$ cat config.mk
export PLATFORM = ihp-sg13g2
export DESIGN_NAME = gate_transmitter
export DESIGN_NICKNAME = d
export VERILOG_FILES = /design/src/rtl/noc_pkg.sv /design/src/rtl/valid_picker.sv /design/src/rtl/gate_transmitter.sv
export SDC_FILE = /design/constraint.sdc
export NUM_CORES = 1
export LEC_CHECK = 0
export BUFFER_PORTS_ARGS = -buffer_cell sg13g2_buf_2
export CORE_ASPECT_RATIO = 1.75
export CORE_MARGIN = 35
export CORE_UTILIZATION = 45
export CTS_BUF_LIST = sg13g2_buf_4 sg13g2_buf_8
export DETAILED_ROUTE_END_ITERATION = 10
export PLACE_DENSITY = 0.73
export SLEW_MARGIN = 20
export SYNTH_ARGS = -nofsm -noshare
export SYNTH_HDL_FRONTEND = slang
export SYNTH_SLANG_ARGS = --single-unit
$ cat constraint.sdc
create_clock -name i_clk -period 1.7 [get_ports i_clk]
set_input_delay 0.085 -clock i_clk [delete_from_list [all_inputs] [get_ports i_clk]]
set_output_delay 0.085 -clock i_clk [all_outputs]
set_load 0.02 [all_outputs]
$ cat src/rtl/noc_pkg.sv
// Shared link-layer constants and header layout for the gate transmitter/receiver pair.
package noc_pkg;

    typedef enum logic [0:0] {StIdle, StSend} tx_state_e;

    function automatic int header_flits(input int fw, input int gw);
        return (1 + 2 * gw + fw - 1) / fw;
    endfunction

    function automatic int header_width(input int fw, input int gw);
        return header_flits(fw, gw) * fw;
    endfunction

    function automatic int request_width(input int fw, input int gw);
        return header_flits(fw, gw) + gw;
    endfunction

    function automatic int beat_count(input int flits, input int gf);
        return (flits + gf - 1) / gf;
    endfunction

    // Header layout (MSB first): {one, vl[GW-1:0], cr[GW-1:0], zero pad}
    function automatic int hdr_one_pos(input int hw);
        return hw - 1;
    endfunction

    function automatic int hdr_vl_msb(input int hw);
        return hw - 2;
    endfunction

    function automatic int hdr_cr_msb(input int hw, input int gw);
        return hw - 2 - gw;
    endfunction

endpackage

$ cat src/rtl/valid_picker.sv
// Picks the next GATE_FOLDS set mask bits strictly below a cursor, highest index first.
module valid_picker
    import noc_pkg::*;
#(
    parameter int unsigned GATE_WIDTH = 4,
    parameter int unsigned GATE_FOLDS = 2,
    localparam int IDX_W = (GATE_WIDTH > 1) ? $clog2(GATE_WIDTH) : 1,
    localparam int CUR_W = $clog2(GATE_WIDTH + 1)
) (
    input  logic [GATE_WIDTH-1:0] mask,
    input  logic [CUR_W-1:0]      cursor,
    output logic [IDX_W-1:0]      idx [GATE_FOLDS],
    output logic [GATE_FOLDS-1:0] none,
    output logic [CUR_W-1:0]      next_cursor
);

    always_comb begin
        int   cur;
        logic found;
        cur = int'(cursor);
        found = 1'b0;
        none = '0;
        for (int s = 0; s < int'(GATE_FOLDS); s++) begin
            idx[s] = '0;
            found = 1'b0;
            for (int g = int'(GATE_WIDTH) - 1; g >= 0; g--) begin
                if (!found && g < cur && mask[g]) begin
                    found = 1'b1;
                    idx[s] = IDX_W'(g);
                end
            end
            none[s] = !found;
            // An exhausted search parks the cursor at 0 so later lanes stay empty.
            cur = found ? int'(idx[s]) : 0;
        end
        next_cursor = CUR_W'(cur);
    end

endmodule

$ cat src/rtl/gate_transmitter.sv
// Serializes one gate packet (header flits, then valid-gate data flits) onto the folded link bus.
module gate_transmitter
    import noc_pkg::*;
#(
    parameter int unsigned FLIT_WIDTH = 8,
    parameter int unsigned GATE_WIDTH = 4,
    parameter int unsigned GATE_FOLDS = 2
) (
    input  logic                             i_clk,
    input  logic                             i_rst,
    input  logic                             i_push,
    output logic                             o_ready,
    input  logic [GATE_WIDTH-1:0]            i_vl,
    input  logic [GATE_WIDTH-1:0]            i_cr,
    input  logic [FLIT_WIDTH-1:0]            i_dt [GATE_WIDTH],
    output logic                             o_w_enable,
    output logic [FLIT_WIDTH*GATE_FOLDS-1:0] o_w_tx
);

    localparam int HF    = header_flits(FLIT_WIDTH, GATE_WIDTH);
    localparam int HW    = header_width(FLIT_WIDTH, GATE_WIDTH);
    localparam int RW    = request_width(FLIT_WIDTH, GATE_WIDTH);
    localparam int GF    = int'(GATE_FOLDS);
    localparam int FW    = int'(FLIT_WIDTH);
    localparam int BW    = $clog2(beat_count(RW, GF) + 1);
    localparam int CUR_W = $clog2(GATE_WIDTH + 1);
    localparam int IDX_W = (GATE_WIDTH > 1) ? $clog2(GATE_WIDTH) : 1;

    tx_state_e               state_q, state_d;
    logic [GATE_WIDTH-1:0]   vl_q, vl_d, cr_q, cr_d;
    logic [FLIT_WIDTH-1:0]   dt_q [GATE_WIDTH];
    logic [FLIT_WIDTH-1:0]   dt_d [GATE_WIDTH];
    logic [BW-1:0]           beat_q, beat_d, beats_q, beats_d;
    // Cursor left after the beat currently on the wire; seeds the following beat.
    logic [CUR_W-1:0]        cur_q, cur_d, cur_start;
    logic [FW*GF-1:0]        tx_q, tx_d;
    logic                    en_q, en_d, ready_q, ready_d;
    logic                    accept, last_beat;

    logic [IDX_W-1:0]        pick_idx [GATE_FOLDS];
    logic [GATE_FOLDS-1:0]   pick_none;
    logic [CUR_W-1:0]        pick_next;
    logic [HW-1:0]           hdr;

    assign accept    = i_push & ready_q;
    assign last_beat = (state_q == StSend) && (beat_q == beats_q - 1'b1);

    always_ff @(posedge i_clk or posedge i_rst) begin
        if (i_rst) begin
            state_q <= StIdle;
            vl_q    <= '0;
            cr_q    <= '0;
            for (int g = 0; g < int'(GATE_WIDTH); g++) dt_q[g] <= '0;
            beat_q  <= '0;
            beats_q <= '0;
            cur_q   <= '0;
            tx_q    <= '0;
            en_q    <= 1'b0;
            ready_q <= 1'b1;
        end else begin
            state_q <= state_d;
            vl_q    <= vl_d;
            cr_q    <= cr_d;
            for (int g = 0; g < int'(GATE_WIDTH); g++) dt_q[g] <= dt_d[g];
            beat_q  <= beat_d;
            beats_q <= beats_d;
            cur_q   <= cur_d;
            tx_q    <= tx_d;
            en_q    <= en_d;
            ready_q <= ready_d;
        end
    end

    always_comb begin
        state_d   = state_q;
        vl_d      = vl_q;
        cr_d      = cr_q;
        dt_d      = dt_q;
        beat_d    = beat_q;
        beats_d   = beats_q;
        cur_start = cur_q;
        if ((state_q == StIdle || last_beat) && accept) begin
            state_d   = StSend;
            vl_d      = i_vl;
            cr_d      = i_cr;
            dt_d      = i_dt;
            beat_d    = '0;
            beats_d   = BW'(beat_count(HF + $countones(i_vl), GF));
            cur_start = CUR_W'(GATE_WIDTH);
        end else if (last_beat) begin
            state_d = StIdle;
        end else if (state_q == StSend) begin
            beat_d = beat_q + 1'b1;
        end
    end

    // Beat contents are computed from next state so every output leaves a flop.
    valid_picker #(
        .GATE_WIDTH (GATE_WIDTH),
        .GATE_FOLDS (GATE_FOLDS)
    ) u_picker (
        .mask        (vl_d),
        .cursor      (cur_start),
        .idx         (pick_idx),
        .none        (pick_none),
        .next_cursor (pick_next)
    );

    always_comb begin
        int base;
        int hcnt;
        logic [FLIT_WIDTH-1:0] flit;
        hdr = '0;
        hdr[hdr_one_pos(HW)] = 1'b1;
        hdr[hdr_vl_msb(HW) -: GATE_WIDTH] = vl_d;
        hdr[hdr_cr_msb(HW, GATE_WIDTH) -: GATE_WIDTH] = cr_d;
        base = int'(beat_d) * GF;
        hcnt = HF - base;
        if (hcnt < 0) hcnt = 0;
        if (hcnt > GF) hcnt = GF;
        tx_d = '0;
        flit = '0;
        for (int l = 0; l < GF; l++) begin
            flit = '0;
            for (int k = 0; k < HF; k++) begin
                if (base + l == k) flit = hdr[HW-1-k*FW -: FW];
            end
            for (int s = 0; s < GF; s++) begin
                if (s + hcnt == l && !pick_none[s]) flit = dt_d[pick_idx[s]];
            end
            tx_d[FW*GF-1-l*FW -: FW] = flit;
        end
        cur_d = pick_next;
        if (hcnt >= GF) begin
            cur_d = cur_start;
        end else if (hcnt > 0) begin
            for (int s = 0; s < GF; s++) begin
                if (s == GF - hcnt - 1) cur_d = pick_none[s] ? '0 : CUR_W'(pick_idx[s]);
            end
        end
        en_d    = (state_d == StSend) && (beat_d == '0);
        ready_d = (state_d == StIdle) || (beat_d == beats_d - 1'b1);
        if (state_d == StIdle) begin
            tx_d  = '0;
            cur_d = '0;
        end
    end

    assign o_w_tx     = tx_q;
    assign o_w_enable = en_q;
    assign o_ready    = ready_q;

endmodule

==> results_tabular.tex, run 1 <==
\begin{tabular}{lr}
\hline
Metric & Value \\
\hline
\multicolumn{2}{l}{\textbf{Pwr}} \\
\quad Peak VDD IR & 6.84 mV \\
\quad Overall power of the completed layout & roughly 7.0 mW \\
\quad Areal power density over the cells & slightly below 900 nW/um2 \\
\quad Leakage Power & 468 nW \\
\multicolumn{2}{l}{\textbf{Critical path}} \\
\quad Critical Path Fanout Max & 7 \\
\quad Worst EP arrival & approximately 1700 ps \\
\quad Crit end category & flop \\
\quad Cell breakdown of the critical path & xnor2\_1, mux2\_2, a21oi\_2, buf\_1, buf\_1, mux2\_1, a22oi\_1, a21oi\_1 \\
\quad Cell mode on critical path & sg13g2\_buf\_1 \\
\quad Highest cell delay on the worst timing path & around 230 ps \\
\quad Crit path required time & $\sim$1800 ps \\
\quad Master of the slowest instance on the critical path & sg13g2\_buf\_1 \\
\quad Register-to-register setup slack & approximately 86 ps \\
\quad Kind of launch point of the worst setup path & flop \\
\quad CP top delay family & buffers and inverters \\
\quad Crit path buffers/inverters & 2 \\
\quad Worst Setup Path Type & flop to flop \\
\multicolumn{2}{l}{\textbf{Drt}} \\
\quad Detailed-routing iteration count for the pre-antenna-repair pass & 5 \\
\quad Average detailed-routed wire length per instance & $\sim$30 um \\
\quad Post-detailed-route count of antenna-violating nets & 0 \\
\quad Via density & around 6.4 \\
\quad Post-detailed-routing wire length & $\sim$15,000 um \\
\quad Detailed router's first-iteration violation count & approximately 240 \\
\quad Via count & 3,259 \\
\quad Number of remaining DRC errors & 0 \\
\multicolumn{2}{l}{\textbf{Global routing}} \\
\quad Metal2 Usage GRT & roughly 15\% \\
\quad Via count of the first global-routing pass & between 3,000 and 4,000 \\
\quad Sum of overflow across all layers after global routing & 0 \\
\quad Aggregate global-route resource usage & $\sim$5.6\% \\
\quad Largest net degree at the start of global routing & 17 \\
\quad Metal3 track demand over resource & under 10\% \\
\quad First-pass GRT wire length & 23,200 um \\
\quad Initial antenna violation count & 0 \\
\quad Busiest metal layer after global routing & Metal2 \\
\quad Global Route Metal4 Usage & 0.231\% \\
\multicolumn{2}{l}{\textbf{CTS}} \\
\quad Clock transition at the registers of the reported paths & about 30 ps \\
\quad CTS Buffer Depth & 2 \\
\quad Clock root cell & sg13g2\_buf\_8 \\
\quad Later-pin clock latency in the skew report & approximately 230 ps \\
\quad Clock Sink Count & 66 \\
\quad CTS H-Tree Depth & 4 \\
\quad Number of buffers inserted during clock tree synthesis & 17 \\
\quad CTS tree & done \\
\multicolumn{2}{l}{\textbf{Outcome}} \\
\quad Result of the run & complete, but fails checks \\
\quad Violations in the final reports & max-fanout violations \\
\multicolumn{2}{l}{\textbf{Floorplanning}} \\
\quad Die height & 234 um \\
\quad Core ar. & between 10,000 and 15,000 um2 \\
\quad Ports placed on the boundary & 61 \\
\quad Site Rows & 42 \\
\quad Tap Count & 0 \\
\quad Effective utilization at floorplan & a little under half \\
\quad Die Outline Area & 38,400 um2 \\
\quad Die width & about 160 um \\
\multicolumn{2}{l}{\textbf{Synth}} \\
\quad Avg Synthesized Cell Area & 17.4 um2 \\
\quad Post-Syn Instances & 399 \\
\quad Yosys top cell by area & sg13g2\_dfrbpq\_1 \\
\quad Netlist area before placement & roughly 7000 um2 \\
\quad Post-synth top area share & between 40\% and 50\% \\
\quad Post-Synthesis Net Count & roughly 440 \\
\quad Warnings, synthesis & 1 \\
\quad Number of storage elements in the synthesis netlist & 66 \\
\quad Top area cells in the synthesized netlist & sg13g2\_dfrbpq\_1 47\%, sg13g2\_mux2\_1 14\%, sg13g2\_o21ai\_1 3.0\%, sg13g2\_a21o\_1 2.7\%, sg13g2\_a21oi\_1 2.7\% \\
\quad Sequential cell area fraction in the yosys report & between 40\% and 50\% \\
\quad Count of different cell masters after synthesis & 32 \\
\quad Leading post-synthesis cells by instance count & 66 x sg13g2\_dfrbpq\_1, 52 x sg13g2\_mux2\_1, 33 x sg13g2\_inv\_1 \\
\quad Commonest register cell after synthesis & sg13g2\_dfrbpq\_1 \\
\quad Most common cell in the synthesized netlist & sg13g2\_dfrbpq\_1 \\
\multicolumn{2}{l}{\textbf{Flow run}} \\
\quad Number of max-capacitance violations reported & 0 \\
\multicolumn{2}{l}{\textbf{Timing}} \\
\quad Max-fanout violation count & 1 \\
\quad Setup repair after global routing missed its margin & true \\
\quad Clock skew after layout & 4.05 ps \\
\quad Shortest period the worst path allows & 1610 ps \\
\quad Worst-case setup margin in the final layout & about 86 ps \\
\quad Normalized max-slew margin & between 80\% and 90\% \\
\quad Post-route fraction of the period consumed by the critical path & between 90\% and 100\% \\
\quad Hold Violations, Final & 0 \\
\quad Slew at the pin closest to its max-slew limit & between 200 and 300 ps \\
\quad Setup-failing EPs final & 0 \\
\quad Total count of max-transition violations in the final report & 0 \\
\quad Setup TNS & 0 ps \\
\quad Achievable frequency & 619 MHz \\
\quad Hold\_ws & 44.9 ps \\
\multicolumn{2}{l}{\textbf{Final layout}} \\
\quad Final nets & about 540 \\
\quad Count of antenna diodes in the layout & 0 \\
\quad Growth of design area from synthesis to finish & 14.4\% \\
\quad Proportion of layout cells with a drive suffix above 1 & around 17\% \\
\quad Multi-input gate area in the final layout & just over 3000 um2 \\
\quad Finished Core Util & between 50\% and 60\% \\
\quad Final instance count without filler cells & about 500 \\
\quad Filler cell count in the final layout & 877 \\
\quad Sequential cell area in the final layout & between 3000 and 4000 um2 \\
\quad Finished layout cell area & 7940 um2 \\
\multicolumn{2}{l}{\textbf{Place}} \\
\quad Weighted congestion reported at the end of routability-driven placement & slightly above 0.5 \\
\quad Setup Slack @ Placement & 3.59 ps \\
\quad Detailed placement HPWL & about 12,000 um \\
\quad Placed instance count & roughly 480 \\
\quad Number of buffer cells added on primary ports & 60 \\
\quad Placed instance area & 7440 um2 \\
\multicolumn{2}{l}{\textbf{Worst hold path}} \\
\quad Type of the most critical hold path & primary input to flop \\
\hline
\end{tabular}
==> placed cells by master, fill, tap and decap left out, drive strengths merged <==
cell and n:
a221oi 3, nor2b 10, a21oi 23, xnor2 2
xor2 1, nand3b 7, and3 4, or3 1
dfrbpq 66, and2 17, o21ai 23, nand2b 17
mux2 53, nor3 16, a21o 15, nand3 6
or4 5, buf 128, nor2 13, nand2 17
or2 12, nor4 4, inv 47, a22oi 15
nand4 5
==> layer usage <==
| metal | routed length [um] | up-vias |
|---|---|---|
| Metal2 | 8450 | 1490 |
| Metal4 | 972 | 0 |
| Metal1 | - | 1637 |
| Metal3 | 6050 | 132 |
| Metal5 | 0 | - |
==> what timing repair did <==
action                     CTS  global route
setup endpoints to repair    1             4
hold buffers                 0             0
pin swaps                    1             1
resized for setup            2             0
setup buffers                0             2
==> tightest hold or removal path: stages <==
cell and delay (ps):
sg13g2_buf_2 60, sg13g2_nand2_1 40, sg13g2_o21ai_1 40
==> sequential cells by signal, indices dropped and copies added, names as in the netlist <==
signal	flops
beat_q	2
dt_q	32
beats_q	2
cr_q	4
cur_q	3
o_w_enable	1
state_q	1
vl_q	4
o_w_tx	16
o_ready	1
==> layout make-up <==
type,count,share of cell area [%]
clock buffers,17,5.05
clock inverters,14,0.960
inverters,33,2.26
multi-input cells,269,39.1
flip-flops and latches,66,40.7
repair buffers,111,11.9
==> path summary, 6_finish.rpt <==
| path | depth (start not counted) | start | endpoint |
|---|---|---|---|
| hold reg to reg | 1 | dt_q[1] | dt_q[1] |
| setup / recovery | 8 | beat_q[1] | o_w_tx[0] |
| hold / removal | 3 | i_dt[23] | dt_q[23] |
| setup reg to reg | 8 | beat_q[1] | o_w_tx[0] |
| min in group asynchronous | 2 | i_rst | dt_q[9] |
| max in group asynchronous | 4 | i_rst | dt_q[13] |
==> power breakdown <==
part / switching, mW / total, mW / internal [mW]
Sequential: 0.277 / 3.36 / 3.08
Combinational: 1.25 / 2.45 / 1.20
Clock: 0.444 / 1.19 / 0.750
==> cells by family (layout without fill, tap and decap cells) <==
| kind of cell | Yosys count | count (layout) | synth area share (%) |
|---|---|---|---|
| XOR/XNOR | 3 | 3 | 0.628 |
| buffers and inverters | 64 | 175 | 8.63 |
| flip-flops | 66 | 66 | 46.6 |
| AND/OR/NAND/NOR | 134 | 134 | 18.3 |
| AO/OA/AOI/OAI | 79 | 79 | 11.9 |
| multiplexers | 53 | 53 | 13.9 |
(Power assumes the default switching activity.)
==> inputs of run 2 (changes only) <==
- ABC_AREA: default -> 1
- CORE_UTILIZATION: 45 -> 55
- PLACE_DENSITY: 0.73 -> 0.88
==> results_tabular.tex, run 2 <==
\begin{tabular}{lr}
\hline
Metric & Value \\
\hline
\multicolumn{2}{l}{\textbf{Synth}} \\
\quad Sequential cell area fraction in the yosys report & 56.5\% (was 46.6\%) \\
\quad Yosys top cell by area & sg13g2\_dfrbpq\_1 (unchanged) \\
\quad Top area cells in the synthesized netlist & sg13g2\_dfrbpq\_1 56\%, sg13g2\_nand2\_1 9.5\%, sg13g2\_nand3\_1 5.5\%, sg13g2\_mux2\_1 5.4\%, sg13g2\_o21ai\_1 4.6\% (was sg13g2\_dfrbpq\_1 47\%, sg13g2\_mux2\_1 14\%, sg13g2\_o21ai\_1 3.0\%, sg13g2\_a21o\_1 2.7\%, sg13g2\_a21oi\_1 2.7\%) \\
\quad Netlist area before placement & 5730 um2 (was 6930 um2) \\
\quad Most common cell in the synthesized netlist & sg13g2\_nand2\_1 (was sg13g2\_dfrbpq\_1) \\
\quad Post-Synthesis Net Count & 399 (was 442) \\
\quad Commonest register cell after synthesis & sg13g2\_dfrbpq\_1 (unchanged) \\
\quad Post-synth top area share & 56.5\% (was 46.6\%) \\
\quad Leading post-synthesis cells by instance count & 75 x sg13g2\_nand2\_1, 66 x sg13g2\_dfrbpq\_1, 46 x sg13g2\_inv\_1 (was 66 x sg13g2\_dfrbpq\_1, 52 x sg13g2\_mux2\_1, 33 x sg13g2\_inv\_1) \\
\quad Count of different cell masters after synthesis & 23 (was 32) \\
\quad Number of storage elements in the synthesis netlist & 66 (unchanged) \\
\quad Post-Syn Instances & 356 (was 399) \\
\quad Warnings, synthesis & 1 (unchanged) \\
\quad Avg Synthesized Cell Area & 16.1 um2 (was 17.4 um2) \\
\multicolumn{2}{l}{\textbf{Final layout}} \\
\quad Leading cell type in the layout, fill and taps excluded & sg13g2\_buf\_2 (was sg13g2\_dfrbpq\_1) \\
\quad Finished layout cell area & 7790 um2 (was 7940 um2) \\
\quad Finished Core Util & 78.9\% (was 53.4\%) \\
\quad Final nets & 551 (was 541) \\
\quad Number of flip-flops in the largest register & 32 (unchanged) \\
\quad Count of antenna diodes in the layout & 0 (unchanged) \\
\quad Final instance count without filler cells & 520 (was 510) \\
\quad Proportion of layout cells with a drive suffix above 1 & 25.0\% (was 17.1\%) \\
\quad Growth of design area from synthesis to finish & 36.0\% (was 14.4\%) \\
\quad Register with the highest flop count & dt\_q (unchanged) \\
\quad Commonest cells after routing, fill and taps aside & 67 x sg13g2\_buf\_2, 64 x sg13g2\_dfrbpq\_1, 58 x sg13g2\_nand2\_1, 55 x sg13g2\_inv\_1, 37 x sg13g2\_buf\_1 (was 66 x sg13g2\_dfrbpq\_1, 63 x sg13g2\_buf\_2, 52 x sg13g2\_mux2\_1, 47 x sg13g2\_inv\_1, 46 x sg13g2\_buf\_1) \\
\multicolumn{2}{l}{\textbf{Global routing}} \\
\quad Aggregate global-route resource usage & 6.23\% (was 5.58\%) \\
\quad Via count of the first global-routing pass & 3,021 (was 3,317) \\
\quad First-pass GRT wire length & 20,800 um (was 23,200 um) \\
\quad Initial antenna violation count & 0 (unchanged) \\
\quad Sum of overflow across all layers after global routing & 0 (unchanged) \\
\quad Largest net degree at the start of global routing & 17 (unchanged) \\
\multicolumn{2}{l}{\textbf{Floorplanning}} \\
\quad Core ar. & 9870 um2 (was 14,900 um2) \\
\quad Die width & 147 um (was 164 um) \\
\quad Tap Count & 0 (unchanged) \\
\quad Die height & 205 um (was 234 um) \\
\quad Site Rows & 34 (was 42) \\
\quad Ports placed on the boundary & 61 (unchanged) \\
\quad Effective utilization at floorplan & 58.0\% (was 46.7\%) \\
\quad Die Outline Area & 30,200 um2 (was 38,400 um2) \\
\multicolumn{2}{l}{\textbf{Place}} \\
\quad Detailed placement HPWL & 10,200 um (was 12,400 um) \\
\quad Number of buffer cells added on primary ports & 60 (unchanged) \\
\quad Placed instance count & 452 (was 477) \\
\quad Weighted congestion reported at the end of routability-driven placement & 0.507 (was 0.506) \\
\quad Setup Slack @ Placement & -40.1 ps (was 3.59 ps) \\
\quad Placed instance area & 6580 um2 (was 7440 um2) \\
\multicolumn{2}{l}{\textbf{Pwr}} \\
\quad Internal power component & 5.22 mW (was 5.04 mW) \\
\quad Areal power density over the cells & 1000 nW/um2 (was 883 nW/um2) \\
\quad Net switching power & 2.58 mW (was 1.97 mW) \\
\quad Leakage Power & 206 nW (was 468 nW) \\
\quad Gate power share & 43.3\% (was 35.0\%) \\
\quad Peak VDD IR & 18.1 mV (was 6.84 mV) \\
\quad Overall power of the completed layout & 7.79 mW (was 7.00 mW) \\
\quad Proportion of power drawn by the clock network & 15.1\% (was 17.1\%) \\
\quad Sequential Power Share & 41.6\% (was 48.0\%) \\
\quad Proportion of total power due to net switching & 33.1\% (was 28.1\%) \\
\multicolumn{2}{l}{\textbf{Drt}} \\
\quad Post-detailed-route count of antenna-violating nets & 0 (unchanged) \\
\quad Detailed-routing iteration count for the pre-antenna-repair pass & 4 (was 5) \\
\quad Via density & 6.22 (was 6.39) \\
\quad Via count & 3,232 (was 3,259) \\
\quad Detailed router's first-iteration violation count & 243 (was 237) \\
\quad Post-detailed-routing wire length & 14,900 um (was 15,500 um) \\
\quad Average detailed-routed wire length per instance & 28.7 um (was 30.4 um) \\
\quad Number of remaining DRC errors & 0 (unchanged) \\
\multicolumn{2}{l}{\textbf{CTS}} \\
\quad Later-pin clock latency in the skew report & 330 ps (was 230 ps) \\
\quad Clock transition at the registers of the reported paths & 30 ps (about the same) \\
\quad Clock root cell & sg13g2\_buf\_4 (was sg13g2\_buf\_8) \\
\quad CTS H-Tree Depth & 4 (unchanged) \\
\quad CTS tree & done (unchanged) \\
\quad Clock Sink Count & 66 (unchanged) \\
\quad CTS Buffer Depth & 2 (unchanged) \\
\quad Number of buffers inserted during clock tree synthesis & 17 (unchanged) \\
\multicolumn{2}{l}{\textbf{Flow run}} \\
\quad Number of max-capacitance violations reported & 0 (unchanged) \\
\multicolumn{2}{l}{\textbf{Critical path}} \\
\quad Kind of launch point of the worst setup path & flop (unchanged) \\
\quad Worst Setup Path Type & flop to flop (unchanged) \\
\quad Crit path required time & 1910 ps (was 1790 ps) \\
\quad Critical Path Fanout Max & 8 (was 7) \\
\quad Crit end category & flop (unchanged) \\
\quad FF-to-FF path depth & 18 (was 8) \\
\quad Worst EP arrival & 2030 ps (was 1710 ps) \\
\multicolumn{2}{l}{\textbf{Outcome}} \\
\quad Result of the run & complete, but fails checks (unchanged) \\
\quad Violations in the final reports & max-fanout violations, negative setup slack (was max-fanout violations) \\
\multicolumn{2}{l}{\textbf{Timing}} \\
\quad Normalized max-slew margin & 90.3\% (was 88.8\%) \\
\quad Achievable frequency & 548 MHz (was 619 MHz) \\
\quad Hold Violations, Final & 0 (unchanged) \\
\quad Slew at the pin closest to its max-slew limit & 243 ps (was 281 ps) \\
\quad Clock skew after layout & 7.70 ps (was 4.05 ps) \\
\quad Post-route fraction of the period consumed by the critical path & 107\% (was 95.0\%) \\
\quad Setup TNS & -1100 ps (was 0 ps) \\
\quad Shortest period the worst path allows & 1820 ps (was 1610 ps) \\
\quad Setup repair after global routing missed its margin & true (unchanged) \\
\quad Max-fanout violation count & 1 (unchanged) \\
\quad Worst-case setup margin in the final layout & -124 ps (was 85.7 ps) \\
\quad Setup-failing EPs final & 17 (was 0) \\
\quad Hold\_ws & 21.3 ps (was 44.9 ps) \\
\quad Total count of max-transition violations in the final report & 0 (unchanged) \\
\multicolumn{2}{l}{\textbf{Worst hold path}} \\
\quad Worst Hold Depth & 3 (unchanged) \\
\quad Type of the most critical hold path & primary input to flop (unchanged) \\
\hline
\end{tabular}
-- run 2: timing repair --
action	in CTS	in global routing
resized for setup	3	44
hold buffers	27	2
endpoints found under the setup margin	13	19
setup buffers	4	5
hold endpoints to repair	27	2
pin swaps	2	17
-- run 2: path summary, 6_finish.rpt --
check / from / end / slack (ps)
min reg2reg: cr_q[2] / cr_q[2] / 320
max reg2reg: beat_q[1] / o_w_tx[8] / -120
min: i_dt[11] / dt_q[11] / 20
max in group asynchronous: i_rst / vl_q[3] / 1160
min in group asynchronous: i_rst / dt_q[0] / 260
max: beat_q[1] / o_w_tx[8] / -120
-- run 2: worst max-delay path, cell delays in order, from the launching register on --
cell and delay (ps):
sg13g2_dfrbpq_2 190, sg13g2_inv_2 30, sg13g2_nand2_2 60, sg13g2_nand2_2 40, sg13g2_nand2_2 50, sg13g2_nand3_1 60
sg13g2_nand3_1 140, sg13g2_buf_4 140, sg13g2_nand2_2 60, sg13g2_nand3_1 120, sg13g2_nand2_1 80, sg13g2_nand2_2 70
sg13g2_buf_2 100, sg13g2_nand2_2 70, sg13g2_buf_8 100, sg13g2_nand3_1 150, sg13g2_nand3_1 100, sg13g2_nand3_1 90
sg13g2_nand2_1 40
-- run 2: cell families (layout without fill, tap and decap cells) --
group,Yosys count,count (layout),synth area share [%]
AND/OR/NAND/NOR,165,165,23.6
flip-flops,66,66,56.5
buffers and inverters,58,222,6.27
AO/OA/AOI/OAI,49,49,8.04
multiplexers,17,17,5.39
XOR/XNOR,1,1,0.253
-- run 2: layout make-up --
| type | instances | area, um2 |
|---|---|---|
| Multi-Input combinational cell | 232 | 2220 |
| Clock buffer | 17 | 392 |
| Clock inverter | 14 | 76.2 |
| Sequential cell | 66 | 3240 |
| Timing Repair Buffer | 145 | 1610 |
| Fill cell | 360 | 2080 |
| Inverter | 46 | 259 |
-- run 2: metal layers --
metal   vias up  GRT usage (%)  wire length (um)
Metal1     1517              -                 -
Metal2     1467           17.6              7800
Metal3      243           8.32              5300
Metal4        5              0              1770
Metal5        -              0                41
-- run 2: power by group through the flow --
stage	clock network (mW)	registers, mW	logic [mW]
finish	1.18	3.24	3.37
global placement	0	3.22	2.68
detailed placement	0	3.24	2.75
floorplan	0	3.28	1.80
global route	1.26	3.27	3.68
CTS	1.19	3.22	2.92
